==> config.mk <==
export PLATFORM = ihp-sg13g2
export DESIGN_NAME = common_dffram_fifo_ctrl_flat
export DESIGN_NICKNAME = d
export VERILOG_FILES = /design/src/rtl/common_dffram_fifo_ctrl_if.sv /design/src/rtl/common_dffram_fifo_ctrl.sv /design/src/flat_wrapper.sv
export SDC_FILE = /design/constraint.sdc
export NUM_CORES = 1
export LEC_CHECK = 0
export CAP_MARGIN = 25
export CORE_AREA = 24 24 87 90
export CTS_CLUSTER_SIZE = 4
export DETAILED_ROUTE_END_ITERATION = 6
export DIE_AREA = 0 0 111 114
export DONT_BUFFER_PORTS = 1
export HOLD_SLACK_MARGIN = 0.08
export PLACE_DENSITY = 0.7
export SYNTH_ARGS = -nofsm -noshare
export SYNTH_HDL_FRONTEND = slang
export SYNTH_SLANG_ARGS = --single-unit
==> constraint.sdc <==
create_clock -name clk -period 1 [get_ports clk]
set_input_delay 0.15 -clock clk [delete_from_list [all_inputs] [get_ports clk]]
set_output_delay 0.15 -clock clk [all_outputs]
set_load 0.02 [all_outputs]
==> src/rtl/common_dffram_fifo_ctrl_if.sv <==
// Purpose : bundles the push/pop handshakes, status outputs and the RAM ports of the FIFO controller.
// Latency : n/a (signal bundle only).
// Backpressure: n/a (signal bundle only).
//
// slave  : the FIFO controller side.
// master : the surrounding logic side (producer, consumer and the DFF RAM).
interface common_dffram_fifo_ctrl_if #(
    parameter int DATA_WIDTH = 32,
    parameter int ADDR_WIDTH = 2
);
    logic                  flush;
    logic                  in_valid;
    logic                  in_ready;
    logic [DATA_WIDTH-1:0] in_data;
    logic                  out_valid;
    logic                  out_ready;
    logic [DATA_WIDTH-1:0] out_data;
    logic [ADDR_WIDTH:0]   count;
    logic                  almost_full;
    logic [ADDR_WIDTH-1:0] ram_addra;
    logic                  ram_ena;
    logic [DATA_WIDTH-1:0] ram_wea;
    logic [DATA_WIDTH-1:0] ram_dina;
    logic [ADDR_WIDTH-1:0] ram_addrb;
    logic [DATA_WIDTH-1:0] ram_doutb;

    modport slave (
        input  flush, in_valid, in_data, out_ready, ram_doutb,
        output in_ready, out_valid, out_data, count, almost_full,
               ram_addra, ram_ena, ram_wea, ram_dina, ram_addrb
    );

    modport master (
        output flush, in_valid, in_data, out_ready, ram_doutb,
        input  in_ready, out_valid, out_data, count, almost_full,
               ram_addra, ram_ena, ram_wea, ram_dina, ram_addrb
    );
endinterface

==> src/rtl/common_dffram_fifo_ctrl.sv <==
// Purpose : FWFT valid/ready FIFO controller driving an external DFF simple dual-port RAM.
// Latency : a push in cycle N shows on out_valid/out_data in cycle N+1 (no same-cycle bypass).
// Backpressure: in_ready = !full and never depends on out_ready; a full FIFO frees a slot one cycle after a pop.
//
// Ports:
//   clk    - clock
//   reset  - asynchronous reset, active low
//   io     - handshakes (in_*/out_*), flush, count, almost_full and the RAM
//            write port (ram_addra/ena/wea/dina) and read port (ram_addrb/doutb)
module common_dffram_fifo_ctrl #(
    parameter int DATA_WIDTH      = 32,
    parameter int ADDR_WIDTH      = 2,
    parameter int AFULL_THRESHOLD = (1 << ADDR_WIDTH) - 1
) (
    input  logic                    clk,
    input  logic                    reset,
    common_dffram_fifo_ctrl_if.slave io
);
    localparam logic [ADDR_WIDTH:0] PTR_ONE  = (ADDR_WIDTH + 1)'(1);
    localparam logic [ADDR_WIDTH:0] AFULL_TH = (ADDR_WIDTH + 1)'(AFULL_THRESHOLD);

    // Pointers carry one extra wrap bit so full and empty are distinguishable.
    logic [ADDR_WIDTH:0] wptr_q;
    logic [ADDR_WIDTH:0] rptr_q;
    logic [ADDR_WIDTH:0] count_q;
    logic [ADDR_WIDTH:0] count_d;
    logic                afull_q;
    logic                empty;
    logic                full;
    logic                push;
    logic                pop;

    assign empty = (wptr_q == rptr_q);
    assign full  = (wptr_q[ADDR_WIDTH] != rptr_q[ADDR_WIDTH]) &&
                   (wptr_q[ADDR_WIDTH-1:0] == rptr_q[ADDR_WIDTH-1:0]);

    // Gating with reset keeps the RAM write port idle while reset is held,
    // even though in_ready reads 1 then.
    assign push = io.in_valid  & ~full  & ~io.flush & reset;
    assign pop  = io.out_ready & ~empty & ~io.flush & reset;

    always_comb begin
        count_d = count_q;
        if (io.flush) begin
            count_d = '0;
        end else begin
            case ({push, pop})
                2'b10:   count_d = count_q + PTR_ONE;
                2'b01:   count_d = count_q - PTR_ONE;
                default: count_d = count_q;
            endcase
        end
    end

    always_ff @(posedge clk or negedge reset) begin
        if (!reset) begin
            wptr_q  <= '0;
            rptr_q  <= '0;
            count_q <= '0;
            afull_q <= 1'b0;
        end else begin
            if (io.flush) begin
                wptr_q <= '0;
                rptr_q <= '0;
            end else begin
                if (push) wptr_q <= wptr_q + PTR_ONE;
                if (pop)  rptr_q <= rptr_q + PTR_ONE;
            end
            count_q <= count_d;
            // Threshold is at least 1, so a flush (count_d = 0) always clears this.
            afull_q <= (count_d >= AFULL_TH);
        end
    end

    assign io.in_ready    = ~full;
    assign io.out_valid   = ~empty;
    assign io.out_data    = io.ram_doutb;
    assign io.count       = count_q;
    assign io.almost_full = afull_q;

    // The write never aliases the head entry: when not full, wptr's slot is free.
    assign io.ram_ena   = push;
    assign io.ram_addra = wptr_q[ADDR_WIDTH-1:0];
    assign io.ram_wea   = {DATA_WIDTH{push}};
    assign io.ram_dina  = io.in_data;
    assign io.ram_addrb = rptr_q[ADDR_WIDTH-1:0];
endmodule

==> src/flat_wrapper.sv <==
// flat-port wrapper written by rule: the top's interface ports become plain ports
module common_dffram_fifo_ctrl_flat 
#(
    parameter int DATA_WIDTH      = 32,
    parameter int ADDR_WIDTH      = 2,
    parameter int AFULL_THRESHOLD = (1 << ADDR_WIDTH) - 1
)
  (clk, reset, io_flush, io_in_valid, io_in_data, io_out_ready, io_ram_doutb, io_in_ready, io_out_valid, io_out_data, io_count, io_almost_full, io_ram_addra, io_ram_ena, io_ram_wea, io_ram_dina, io_ram_addrb);
  common_dffram_fifo_ctrl_if #(.DATA_WIDTH(DATA_WIDTH), .ADDR_WIDTH(ADDR_WIDTH)) io_i ();
  input  logic clk;
  input  logic reset;
  input wire logic [$bits(io_i.flush)-1:0] io_flush;
  input wire logic [$bits(io_i.in_valid)-1:0] io_in_valid;
  input wire logic [$bits(io_i.in_data)-1:0] io_in_data;
  input wire logic [$bits(io_i.out_ready)-1:0] io_out_ready;
  input wire logic [$bits(io_i.ram_doutb)-1:0] io_ram_doutb;
  output wire logic [$bits(io_i.in_ready)-1:0] io_in_ready;
  output wire logic [$bits(io_i.out_valid)-1:0] io_out_valid;
  output wire logic [$bits(io_i.out_data)-1:0] io_out_data;
  output wire logic [$bits(io_i.count)-1:0] io_count;
  output wire logic [$bits(io_i.almost_full)-1:0] io_almost_full;
  output wire logic [$bits(io_i.ram_addra)-1:0] io_ram_addra;
  output wire logic [$bits(io_i.ram_ena)-1:0] io_ram_ena;
  output wire logic [$bits(io_i.ram_wea)-1:0] io_ram_wea;
  output wire logic [$bits(io_i.ram_dina)-1:0] io_ram_dina;
  output wire logic [$bits(io_i.ram_addrb)-1:0] io_ram_addrb;
  assign io_i.flush = io_flush;
  assign io_i.in_valid = io_in_valid;
  assign io_i.in_data = io_in_data;
  assign io_i.out_ready = io_out_ready;
  assign io_i.ram_doutb = io_ram_doutb;
  assign io_in_ready = io_i.in_ready;
  assign io_out_valid = io_i.out_valid;
  assign io_out_data = io_i.out_data;
  assign io_count = io_i.count;
  assign io_almost_full = io_i.almost_full;
  assign io_ram_addra = io_i.ram_addra;
  assign io_ram_ena = io_i.ram_ena;
  assign io_ram_wea = io_i.ram_wea;
  assign io_ram_dina = io_i.ram_dina;
  assign io_ram_addrb = io_i.ram_addrb;
  common_dffram_fifo_ctrl #(.DATA_WIDTH(DATA_WIDTH), .ADDR_WIDTH(ADDR_WIDTH), .AFULL_THRESHOLD(AFULL_THRESHOLD)) u_core (.clk(clk), .reset(reset), .io(io_i));
endmodule
Word level (Yosys, flattened, before mapping). Index checks and enable logic that the tools add are counted.

Memories kept: 0. ROM bits: 0. RAM bits: 0. Input bits: 69. Bits in registers: 10. Output and inout port bits: 107. Logic and storage cells: 32. Bits in latches: 0.

Reduce and logical (&&, ||, !) cells: 3. Multiplexer cells: 6. Divide/modulo/power cells: 0. Shift-type cells: 0. Multipliers: 0. Bitwise gates (word level): 9. Eq/ne operators: 5. Add/subtract/negate cells: 4. $lt $le $gt $ge: 1.

Operator list (number): $mux W3 (5); $add A3 B1 Y3 const B (3); $and A1 B1 Y1 (6); $pmux W3 S2 (1); $reduce_bool A2 Y1 (2); $eq A3 B3 Y1 (1); $ge A3 B2 Y1 const B (1); $not A1 Y1 (3); $sub A3 B1 Y3 const B (1); $eq A2 B1 Y1 const B (1); $eq A2 B2 Y1 (1); $eq A2 B2 Y1 const B (1); $logic_and A1 B1 Y1 (1); $ne A1 B1 Y1 (1).

Logic depth before layout (Yosys ltp). Gate-level depths: netlist of run 1.

Depth in word-level cells: 10. Depth in mapped cells: 6. Depth with buffers taken out: 6.

Least setup slack after synthesis of run 1. No wires, ideal clock.

Kind: reg2reg. From: register u_core.rptr_q[0]. To: register u_core.wptr_q[2]. Data required time: 0.876 ns. Setup slack: -0.218 ns. Stages on the path, launching flop included: 7. Buffers on the path: 0. Library setup time: 0.124 ns. Period minus slack after synthesis: 1.218 ns. Arrival time: 1.094 ns. Cell sequence: dfrbpq_1 -> xnor2_1 -> nand3_1 -> and3_2 -> nand3_1 -> xor2_1 -> nor2_1.

Cells in the longest elaborated chain, start to end: 7.

RTL lines: from (decl) (line common_dffram_fifo_ctrl.sv:24) `logic [ADDR_WIDTH:0] rptr_q;`; from (signal assigned) (line common_dffram_fifo_ctrl.sv:67) `if (pop) rptr_q <= rptr_q + PTR_ONE;`; $eq A2 B2 Y1 (line common_dffram_fifo_ctrl.sv:35) `(wptr_q[ADDR_WIDTH-1:0] == rptr_q[ADDR_WIDTH-1:0]);`; $logic_and A1 B1 Y1 (line common_dffram_fifo_ctrl.sv:34) `assign full = (wptr_q[ADDR_WIDTH] != rptr_q[ADDR_WIDTH]) &&`; $not A1 Y1; named net io_in_ready (line flat_wrapper.sv:17) `output wire logic [$bits(io_i.in_ready)-1:0] io_in_ready;`; $and A1 B1 Y1 (3 in a row) (line common_dffram_fifo_ctrl.sv:39) `assign push = io.in_valid & ~full & ~io.flush & reset;`; named net io_ram_ena (line flat_wrapper.sv:23) `output wire logic [$bits(io_i.ram_ena)-1:0] io_ram_ena;`; $reduce_bool A2 Y1 (no source line); to (signal assigned) (line common_dffram_fifo_ctrl.sv:66) `if (push) wptr_q <= wptr_q + PTR_ONE;`; to (decl) (line common_dffram_fifo_ctrl.sv:23) `logic [ADDR_WIDTH:0] wptr_q;`.

The timed path passes the listed nets, and every way through them passes these cells. A chain may end at the register's enable or synchronous reset.

Worst setup path in the final report of run 1.
From: register u_core.wptr_q[0]. To: output io_ram_wea[12].

Cells in the longest elaborated chain, start to end: 6.

RTL lines: $eq A2 B2 Y1 (line common_dffram_fifo_ctrl.sv:35); $logic_and A1 B1 Y1 (line common_dffram_fifo_ctrl.sv:34); $not A1 Y1 (line common_dffram_fifo_ctrl.sv:39); $and A1 B1 Y1 (3 in a row) (line common_dffram_fifo_ctrl.sv:39); to (decl) (line flat_wrapper.sv:24) `output wire logic [$bits(io_i.ram_wea)-1:0] io_ram_wea;`.

No other way between the ends.

==> key figures, run 1 <==
Status
  • Status: finished with violations
  • Failing checks: setup timing

Synthesis
  • Top-count cell post-synth: buf_1
  • Post-synth top area cell: buf_1
  • Synth cell types: 21
  • XOR/XNOR share of the synthesized area: 10.1%
  • Post-Syn Area: 0.00187 mm2
  • Synth warn: 1
  • Compound-gate portion of the synthesized area: 6.42%
  • Post-synth top area share: 38.9%
  • Simple-gate share of the synthesized area: 16.6%
  • Main synth FF type: dfrbpq_1
  • Register bit total from synthesis: 10
  • Synth cell count leaders: buf_1 (100), dfrbpq_1 (10), nor2_1 (9), xor2_1 (8), o21ai_1 (6)
  • Top cells by area, synth: buf_1 (39%), dfrbpq_1 (26%), xor2_1 (6.2%)
  • Largest family of logic cells by synthesized area: buffers and inverters
  • Mux contribution to synthesized area: 0%
  • Avg Inst Size Synth: 10.8 um2
  • Syn_nets: 242
  • Post-synthesis sequential area ratio: 26.3%
  • Post-Syn Instances: 173

Power
  • Pwr Total: 0.948 mW
  • Clk pwr share: 16.9%
  • Internal: 0.727 mW
  • Leakage: 141 nW
  • Combinational share of power: 22.9%
  • Peak VDD IR: 0.00222 V
  • Power per Cell Area: 530 mW/mm2
  • Sequential power share: 60.1%
  • Switching share of power: 23.2%
  • P_sw: 0.220 mW

STA
  • Clock Skew: 0.00729 ns
  • Sum Neg Setup Slack: -8.09 ns
  • Final Slew Violations: 0
  • Fin Hold WS: 0.119 ns
  • Max Clk Rate: 821 MHz
  • Worst setup margin: -0.219 ns
  • RSZ-0062 raised after global routing: true
  • Fin crit share: 122%
  • Worst-Margin Slew: 0.193 ns
  • Max-fanout violation count: 0
  • Setup-failing EPs final: 45
  • Final Critical Period: 1.22 ns
  • Final Hold Viols: 0
  • Relative slew margins: 92.3%

Min path
  • Min-delay worst type: input port to flop

Worst setup path
  • CP Capture Type: output port
  • CP Launch Type: flop
  • CP max FO: 8
  • Cell-by-cell listing of the critical path: xnor2_1, buf_1, nand3_1, and3_2, buf_16, buf_16
  • Most used cell, CP: buf_16
  • WS Path Type: flop to output port
  • Critical Path AT: 1.07 ns
  • Required time of the critical path: 0.85 ns
  • CP max stage cell: dfrbpq_2
  • Max incr delay on CP: 0.22 ns

Floorplanning
  • Die H: 114 um
  • Core Rows: 16
  • Die area: 0.0127 mm2
  • Total core area: 0.00380 mm2
  • Tap cells: 0
  • Initial Util: 49.0%
  • Ports: 176
  • Die Width: 111 um

Detailed routing
  • Via density: 6.83
  • DRC violations left: 0
  • DRT Pass-1 Iters: 4
  • ANT nets after route: 0
  • DRT Wirelength: 3.49 mm
  • Vias: 813
  • WL/cell: 29.3 um
  • 1st-iter DRT viols: 26

Clock tree
  • Clock root cell: buf_2
  • Clk buf depth: 2
  • CTS buffer count: 3
  • Clk pin slew, worst setup/hold paths: 0.06 ns
  • Clk Latency, worst-skew pair: 0.16 ns
  • Clock Sinks: 10
  • CTS H-tree depth: 1
  • CTS tree: built

Global routing
  • Antenna violations before repair: 0
  • Tot GR Track Use: 3.73%
  • Largest net degree at the start of global routing: 10
  • Overflow after GRT: 0
  • First-pass GRT wire length: 5.23 mm
  • Vias in the first global route: 794

Finish
  • Post-Layout Cell Count: 119
  • Fin nets: 189
  • Syn-to-layout area delta: -4.09%
  • Finished Cell Area: 0.00179 mm2
  • Share of post-route cells with drive strength above 1: 20.2%
  • Fin util: 47.0%
  • Diode count: 0

Placement
  • Placed inst area: 0.00154 mm2
  • Hpwl dp: 2.53 mm
  • Place WS: -0.164 ns
  • IO buf count: 0
  • # placed instances: 101
  • Routability congestion estimate from global placement: 0.493

Run
  • # Max-Cap Violations: 0
worst paths after layout:
path / start / to / slack [ns] / cells after the start
max in group asynchronous: reset / u_core.rptr_q[2]$_DFFE_PN0P_ / 0.39 / 1
worst max-delay path: u_core.wptr_q[0]$_DFFE_PN0P_ / io_ram_wea[12] / -0.22 / 6
min in group asynchronous: reset / u_core.wptr_q[1]$_DFFE_PN0P_ / 0.50 / 1
worst max register to register: u_core.wptr_q[1]$_DFFE_PN0P_ / u_core.io.almost_full$_DFF_PN0_ / -0.19 / 7
worst min-delay path: io_flush / u_core.wptr_q[0]$_DFFE_PN0P_ / 0.12 / 2
worst min register to register: u_core.rptr_q[2]$_DFFE_PN0P_ / u_core.rptr_q[2]$_DFFE_PN0P_ / 0.42 / 3
registers in the layout, summed over array words and instances (netlist names):
name                   count
u_core.wptr_q              3
u_core.io.almost_full      1
u_core.rptr_q              3
u_core.io.count            3
critical path: cells and delay by family, from the launching register on:
kind                      cells  cell delay [ns]
xor gates and xnor gates      1             0.13
buffers and inverters         3             0.30
DFF                           1             0.22
and+or+nand+nor               2             0.26
cells by family after synthesis:
family                    count (synthesis)
buffers and inverters                   104
and+or+nand+nor                          34
xor gates and xnor gates                 13
AOI/OAI and AO/OA                        12
DFF                                      10
power groups by stage:
stage | sequential [mW] | clock [mW] | combinational (mW)
final | 0.570 | 0.160 | 0.218
after global routing | 0.570 | 0.175 | 0.235
after CTS | 0.570 | 0.163 | 0.212
after detailed placement | 0.581 | 0 | 0.173
after global placement | 0.580 | 0 | 0.170
after floorplan | 0.583 | 0 | 0.250
per-layer routing:
metal / part of all wire, % / wire (um) / GRT usage (%)
Metal2: 53 / 1840 / 9.80
Metal5: 0 / 0 / 0
Metal3: 38 / 1320 / 4.63
Metal4: 9.7 / 337 / 1.43
repair_timing:
item,in CTS,in global routing
hold buffers,4,0
hold endpoints to repair,15,0
resized for setup,4,7
setup buffers,8,4
endpoints found under the setup margin,42,45
gates cloned,0,0
pin swaps,12,9
layout make-up:
| cell class | count | area (um2) |
|---|---|---|
| Timing Repair Buffer | 43 | 591 |
| Clock buffer | 4 | 34.5 |
| Inverter | 3 | 16.3 |
| Multi-Input combinational cell | 59 | 646 |
| Sequential cell | 10 | 501 |
| Fill cell | 221 | 2010 |
cells in the final DEF, fill, tap and decap left out, drive strengths merged, types with 3 or more instances in the layout:
| cell | count |
|---|---|
| buf | 43 |
| dfrbpq | 10 |
| nor2 | 9 |
| xor2 | 8 |
| o21ai | 6 |
| xnor2 | 5 |
| nand3 | 5 |
| nor4 | 5 |
| dlygate4sd3 | 4 |
| nand2 | 4 |
| inv | 3 |
| a21o | 3 |
| a21oi | 3 |
(Power assumes the default switching activity.)
==> inputs of run 2 (changes only) <==
- REMOVE_ABC_BUFFERS: unset -> 1
==> run 2 against run 1 <==
Final cell count down 4.2%; the run ends with fanout limit, setup timing unresolved; first-iteration DRC count increased by 130%; critical path type unchanged; worst hold slack got worse by 0.079 ns.
==> key figures, run 2 (synthesis gave the netlist of run 1 again) <==
Status
  • Status: finished with violations
  • Failing checks: fanout limit, setup timing

Floorplanning
  • Die Width: 111 um
  • Core Rows: 16
  • Ports: 176
  • Die area: 0.0127 mm2
  • Die H: 114 um
  • Initial Util: 49.0%
  • Tap cells: 0
  • Total core area: 0.00380 mm2

Finish
  • Most frequent cells in the layout: buf_1 (26), xor2_1 (8), nor2_1 (8), buf_2 (7)
  • Syn-to-layout area delta: -7.59%
  • Share of post-route cells with drive strength above 1: 24.6%
  • Fin nets: 185
  • # fillers: 230
  • Finished Cell Area: 0.00172 mm2
  • Fin util: 45.3%
  • Commonest non-fill, non-tap cell in the layout: buf_1
  • Multi-input gate area: 662 um2
  • Diode count: 0
  • Post-Layout Cell Count: 114
  • Seq. cell area: 501 um2

Worst setup path
  • CP max FO: 8
  • CP Launch Type: flop
  • Max incr delay on CP: 0.21 ns
  • Worst R2R Setup Slack: -0.16 ns
  • Cell-by-cell listing of the critical path: xor2_1, buf_1, nand3_1, and3_2, buf_8, buf_16
  • Worst setup path end: io_ram_ena
  • Required time of the critical path: 0.85 ns
  • Buf/Inv on CP: 3
  • Critical Path AT: 1.02 ns
  • WS Path Type: flop to output port
  • Worst reg2reg endpoint: u_core.wptr_q[2]$_DFFE_PN0P_
  • CP Capture Type: output port
  • CP top delay family: buffers and inverters
  • Worst r2r src: u_core.rptr_q[0]$_DFFE_PN0P_
  • Number of cells on the worst reg-to-reg path: 8
  • WP depth: 6
  • Setup crit start: u_core.rptr_q[2]$_DFFE_PN0P_
  • CP max stage cell: dfrbpq_2

STA
  • Worst-Margin Slew: 0.286 ns
  • Fin crit share: 117%
  • Final Slew Violations: 0
  • Fin Hold WS: 0.0401 ns
  • Clock Skew: 0.00524 ns
  • Relative slew margins: 88.6%
  • Sum Neg Setup Slack: -6.52 ns
  • Max-fanout violation count: 1
  • Final Critical Period: 1.17 ns
  • Worst setup margin: -0.168 ns
  • RSZ-0062 raised after global routing: true
  • Setup-failing EPs final: 45
  • Final Hold Viols: 0
  • Max Clk Rate: 856 MHz

Placement
  • Place WS: -0.110 ns
  • # placed instances: 104
  • Hpwl dp: 6.25 mm
  • IO buf count: 0
  • Placed inst area: 0.00154 mm2
  • Routability congestion estimate from global placement: 0.475

Global routing
  • Overflow after GRT: 0
  • Antenna violations before repair: 0
  • Tot GR Track Use: 8.02%
  • First-pass GRT wire length: 9.51 mm
  • Largest net degree at the start of global routing: 15
  • Vias in the first global route: 914

Min path
  • Min-delay worst type: input port to flop

Detailed routing
  • 1st-iter DRT viols: 59
  • WL/cell: 65.2 um
  • Via density: 7.46
  • DRT Wirelength: 7.44 mm
  • ANT nets after route: 0
  • DRC violations left: 0
  • DRT Pass-1 Iters: 3
  • Vias: 851

Clock tree
  • Clk pin slew, worst setup/hold paths: 0.06 ns
  • Clk buf depth: 2
  • CTS buffer count: 3
  • Clk Latency, worst-skew pair: 0.16 ns
  • CTS H-tree depth: 1
  • CTS tree: built
  • Clock root cell: buf_2
  • Clock Sinks: 10

Power
  • Pwr Total: 0.918 mW
  • Power per Cell Area: 533 mW/mm2
  • Leakage: 144 nW
  • Peak VDD IR: 0.00449 V

Run
  • # Max-Cap Violations: 0
## run 2: cell type report
type	count	share of cell area [%]
multi-input cells	59	38.4
repair buffers	39	30.0
inverters	3	0.947
flip-flops and latches	10	29.1
clock buffers	3	1.58
## run 2: worst min path at each step
stage	start	end	slack, ns	cells past startpoint
CTS	io_flush	u_core.rptr_q[2]$_DFFE_PN0P_	0.04	1
detailed placement	io_flush	u_core.io.almost_full$_DFF_PN0_	0.21	1
global route	io_flush	u_core.wptr_q[1]$_DFFE_PN0P_	0.02	1
finish	io_flush	u_core.rptr_q[2]$_DFFE_PN0P_	0.04	1
floorplan	io_flush	u_core.io.almost_full$_DFF_PN0_	0.20	1
global placement	io_flush	u_core.wptr_q[1]$_DFFE_PN0P_	0.21	1
## run 2: layer usage
| layer | track usage (%) | routed length (um) | vias up |
|---|---|---|---|
| Metal4 | 0.231 | 69 | 34 |
| Metal1 | - | - | 348 |
| Metal5 | 3.90 | 1000 | - |
| Metal3 | 15.0 | 4000 | 44 |
| Metal2 | 11.8 | 2370 | 425 |
## run 2: what timing repair did
action                                 4_1_cts  5_1_grt
gates resized for setup                     12        7
pin swaps                                   10        7
endpoints found under the hold margin        9       19
setup endpoints to repair                   45       45
setup buffers                                4        4
## run 2: report_power, final
group	internal, mW	switching (mW)	total (mW)
registers	0.559	0.0120	0.571
logic	0.0929	0.116	0.209
clock network	0.0596	0.0779	0.138
total	0.712	0.206	0.918
==> inputs of run 3 (changes only) <==
- PLACE_DENSITY: 0.7 -> 0.66
==> run 3 against run 2 <==
Design area increased by 5.5%; worst hold slack improved by 0.076 ns; highest routed layer unchanged; worst setup slack got worse by 0.046 ns; the run ends with setup timing unresolved; register-to-register slack got worse by 0.04 ns.
==> key figures, run 3 (synthesis gave the netlist of run 1 again) <==
Status
  • Status: finished with violations
  • Failing checks: setup timing

Worst setup path
  • CP max FO: 8
  • Required time of the critical path: 0.85 ns
  • CP Launch Type: flop
  • Critical Path AT: 1.06 ns
  • WS Path Type: flop to output port
  • CP Capture Type: output port

Finish
  • Diode count: 0
  • Syn-to-layout area delta: -2.53%
  • Fin nets: 189
  • Share of post-route cells with drive strength above 1: 25.4%
  • Finished Cell Area: 0.00182 mm2
  • Commonest non-fill, non-tap cell in the layout: buf_1
  • Most frequent cells in the layout: buf_1 (25), nor2_1 (9), xor2_1 (8), buf_2 (8)

STA
  • Max-fanout violation count: 0
  • Fin Hold WS: 0.116 ns
  • Setup-failing EPs final: 44
  • Fin crit share: 121%
  • Max Clk Rate: 824 MHz
  • Final Slew Violations: 0
  • Relative slew margins: 92.2%
  • Worst setup margin: -0.214 ns
  • Clock Skew: 0.00688 ns
  • RSZ-0062 raised after global routing: true
  • Worst-Margin Slew: 0.197 ns
  • Final Hold Viols: 0
  • Sum Neg Setup Slack: -7.53 ns
  • Final Critical Period: 1.21 ns

Detailed routing
  • DRT Pass-1 Iters: 4
  • Via density: 7.92
  • WL/cell: 65.8 um
  • 1st-iter DRT viols: 89
  • Vias: 934
  • DRC violations left: 0
  • DRT Wirelength: 7.77 mm
  • ANT nets after route: 0

Power
  • Clk pwr share: 14.8%
  • Switching share of power: 22.3%
  • Leakage: 137 nW
  • Sequential power share: 61.0%
  • P_sw: 0.208 mW
  • Peak VDD IR: 0.00324 V
  • Internal: 0.727 mW
  • Power per Cell Area: 515 mW/mm2
  • Combinational share of power: 24.2%

Floorplanning
  • Core Rows: 16
  • Ports: 176
  • Die Width: 111 um
  • Tap cells: 0
  • Die H: 114 um
  • Die area: 0.0127 mm2
  • Initial Util: 49.0%
  • Total core area: 0.00380 mm2

Placement
  • Placed inst area: 0.00150 mm2
  • Routability congestion estimate from global placement: 0.508
  • IO buf count: 0
  • Hpwl dp: 6.11 mm
  • Place WS: -0.142 ns

Clock tree
  • Clk buf depth: 2
  • Clock Sinks: 10
  • CTS tree: built
  • CTS buffer count: 3
  • CTS H-tree depth: 1
  • Clock root cell: buf_2
  • Clk pin slew, worst setup/hold paths: 0.06 ns
  • Clk Latency, worst-skew pair: 0.16 ns

Global routing
  • Overflow after GRT: 0
  • Tot GR Track Use: 8.16%
  • Vias in the first global route: 936
  • First-pass GRT wire length: 9.69 mm
  • Antenna violations before repair: 0
  • Largest net degree at the start of global routing: 15

Run
  • # Max-Cap Violations: 0

Min path
  • Min-delay worst type: input port to flop
[run 3: cell count changes in the layout (fill, tap and decap cells not counted), sizes merged]
cell and delta:
dlygate4sd3 +2, buf +2
[run 3: metrics by stage]
stage	instances	power (mW)	utilization (%)
floorplan	72	0.675	-
global placement	100	0.741	39.4
detailed placement	100	0.743	39.4
CTS	114	0.905	44.1
global route	118	0.971	47.8
finish	118	0.936	47.8
[run 3: final timing paths]
path	start	endpoint	slack, ns	cells after the start
setup / recovery	u_core.wptr_q[2]$_DFFE_PN0P_	io_ram_wea[6]	-0.21	5
hold / removal	io_flush	u_core.wptr_q[0]$_DFFE_PN0P_	0.12	2
setup reg to reg	u_core.wptr_q[2]$_DFFE_PN0P_	u_core.io.almost_full$_DFF_PN0_	-0.20	7
hold reg to reg	u_core.io.count[1]$_DFF_PN0_	u_core.io.count[1]$_DFF_PN0_	0.41	3
max in group asynchronous	reset	u_core.io.almost_full$_DFF_PN0_	0.36	1
min in group asynchronous	reset	u_core.rptr_q[1]$_DFFE_PN0P_	0.55	1
[run 3: layout make-up]
type,count,area [um2]
Clock buffer,3,27.2
Timing Repair Buffer,43,621
Inverter,3,16.3
Multi-Input combinational cell,59,653
Sequential cell,10,501
Fill cell,237,1980
[run 3: what timing repair did]
item,in CTS,in global routing
endpoints found under the setup margin,45,45
hold buffers,1,2
hold endpoints to repair,9,4
setup buffers,11,4
pin swaps,11,11
gates resized for setup,14,12
[run 3: worst max-delay path, cell delays in order, from the launching register on]
cell	delay [ns]
dfrbpq_2	0.21
xor2_1	0.15
nand3_1	0.12
and3_2	0.19
buf_16	0.12
buf_16	0.10
[run 3: power by group through the flow]
stage                     sequential, mW  combinational [mW]  clock, mW
final                              0.571               0.226      0.138
after global routing               0.572               0.244      0.155
after CTS                          0.570               0.195      0.140
after detailed placement           0.579               0.164          0
after global placement             0.578               0.163          0
after floorplan                    0.584              0.0904          0
[run 3: layer usage]
metal	global-route usage (%)	part of all wire, %	vias up	routed length, um
Metal5	4.65	15	-	1140
Metal4	0.231	3.5	44	274
Metal3	14.9	52	76	4070
Metal2	11.6	29	458	2290
Metal1	-	-	356	-
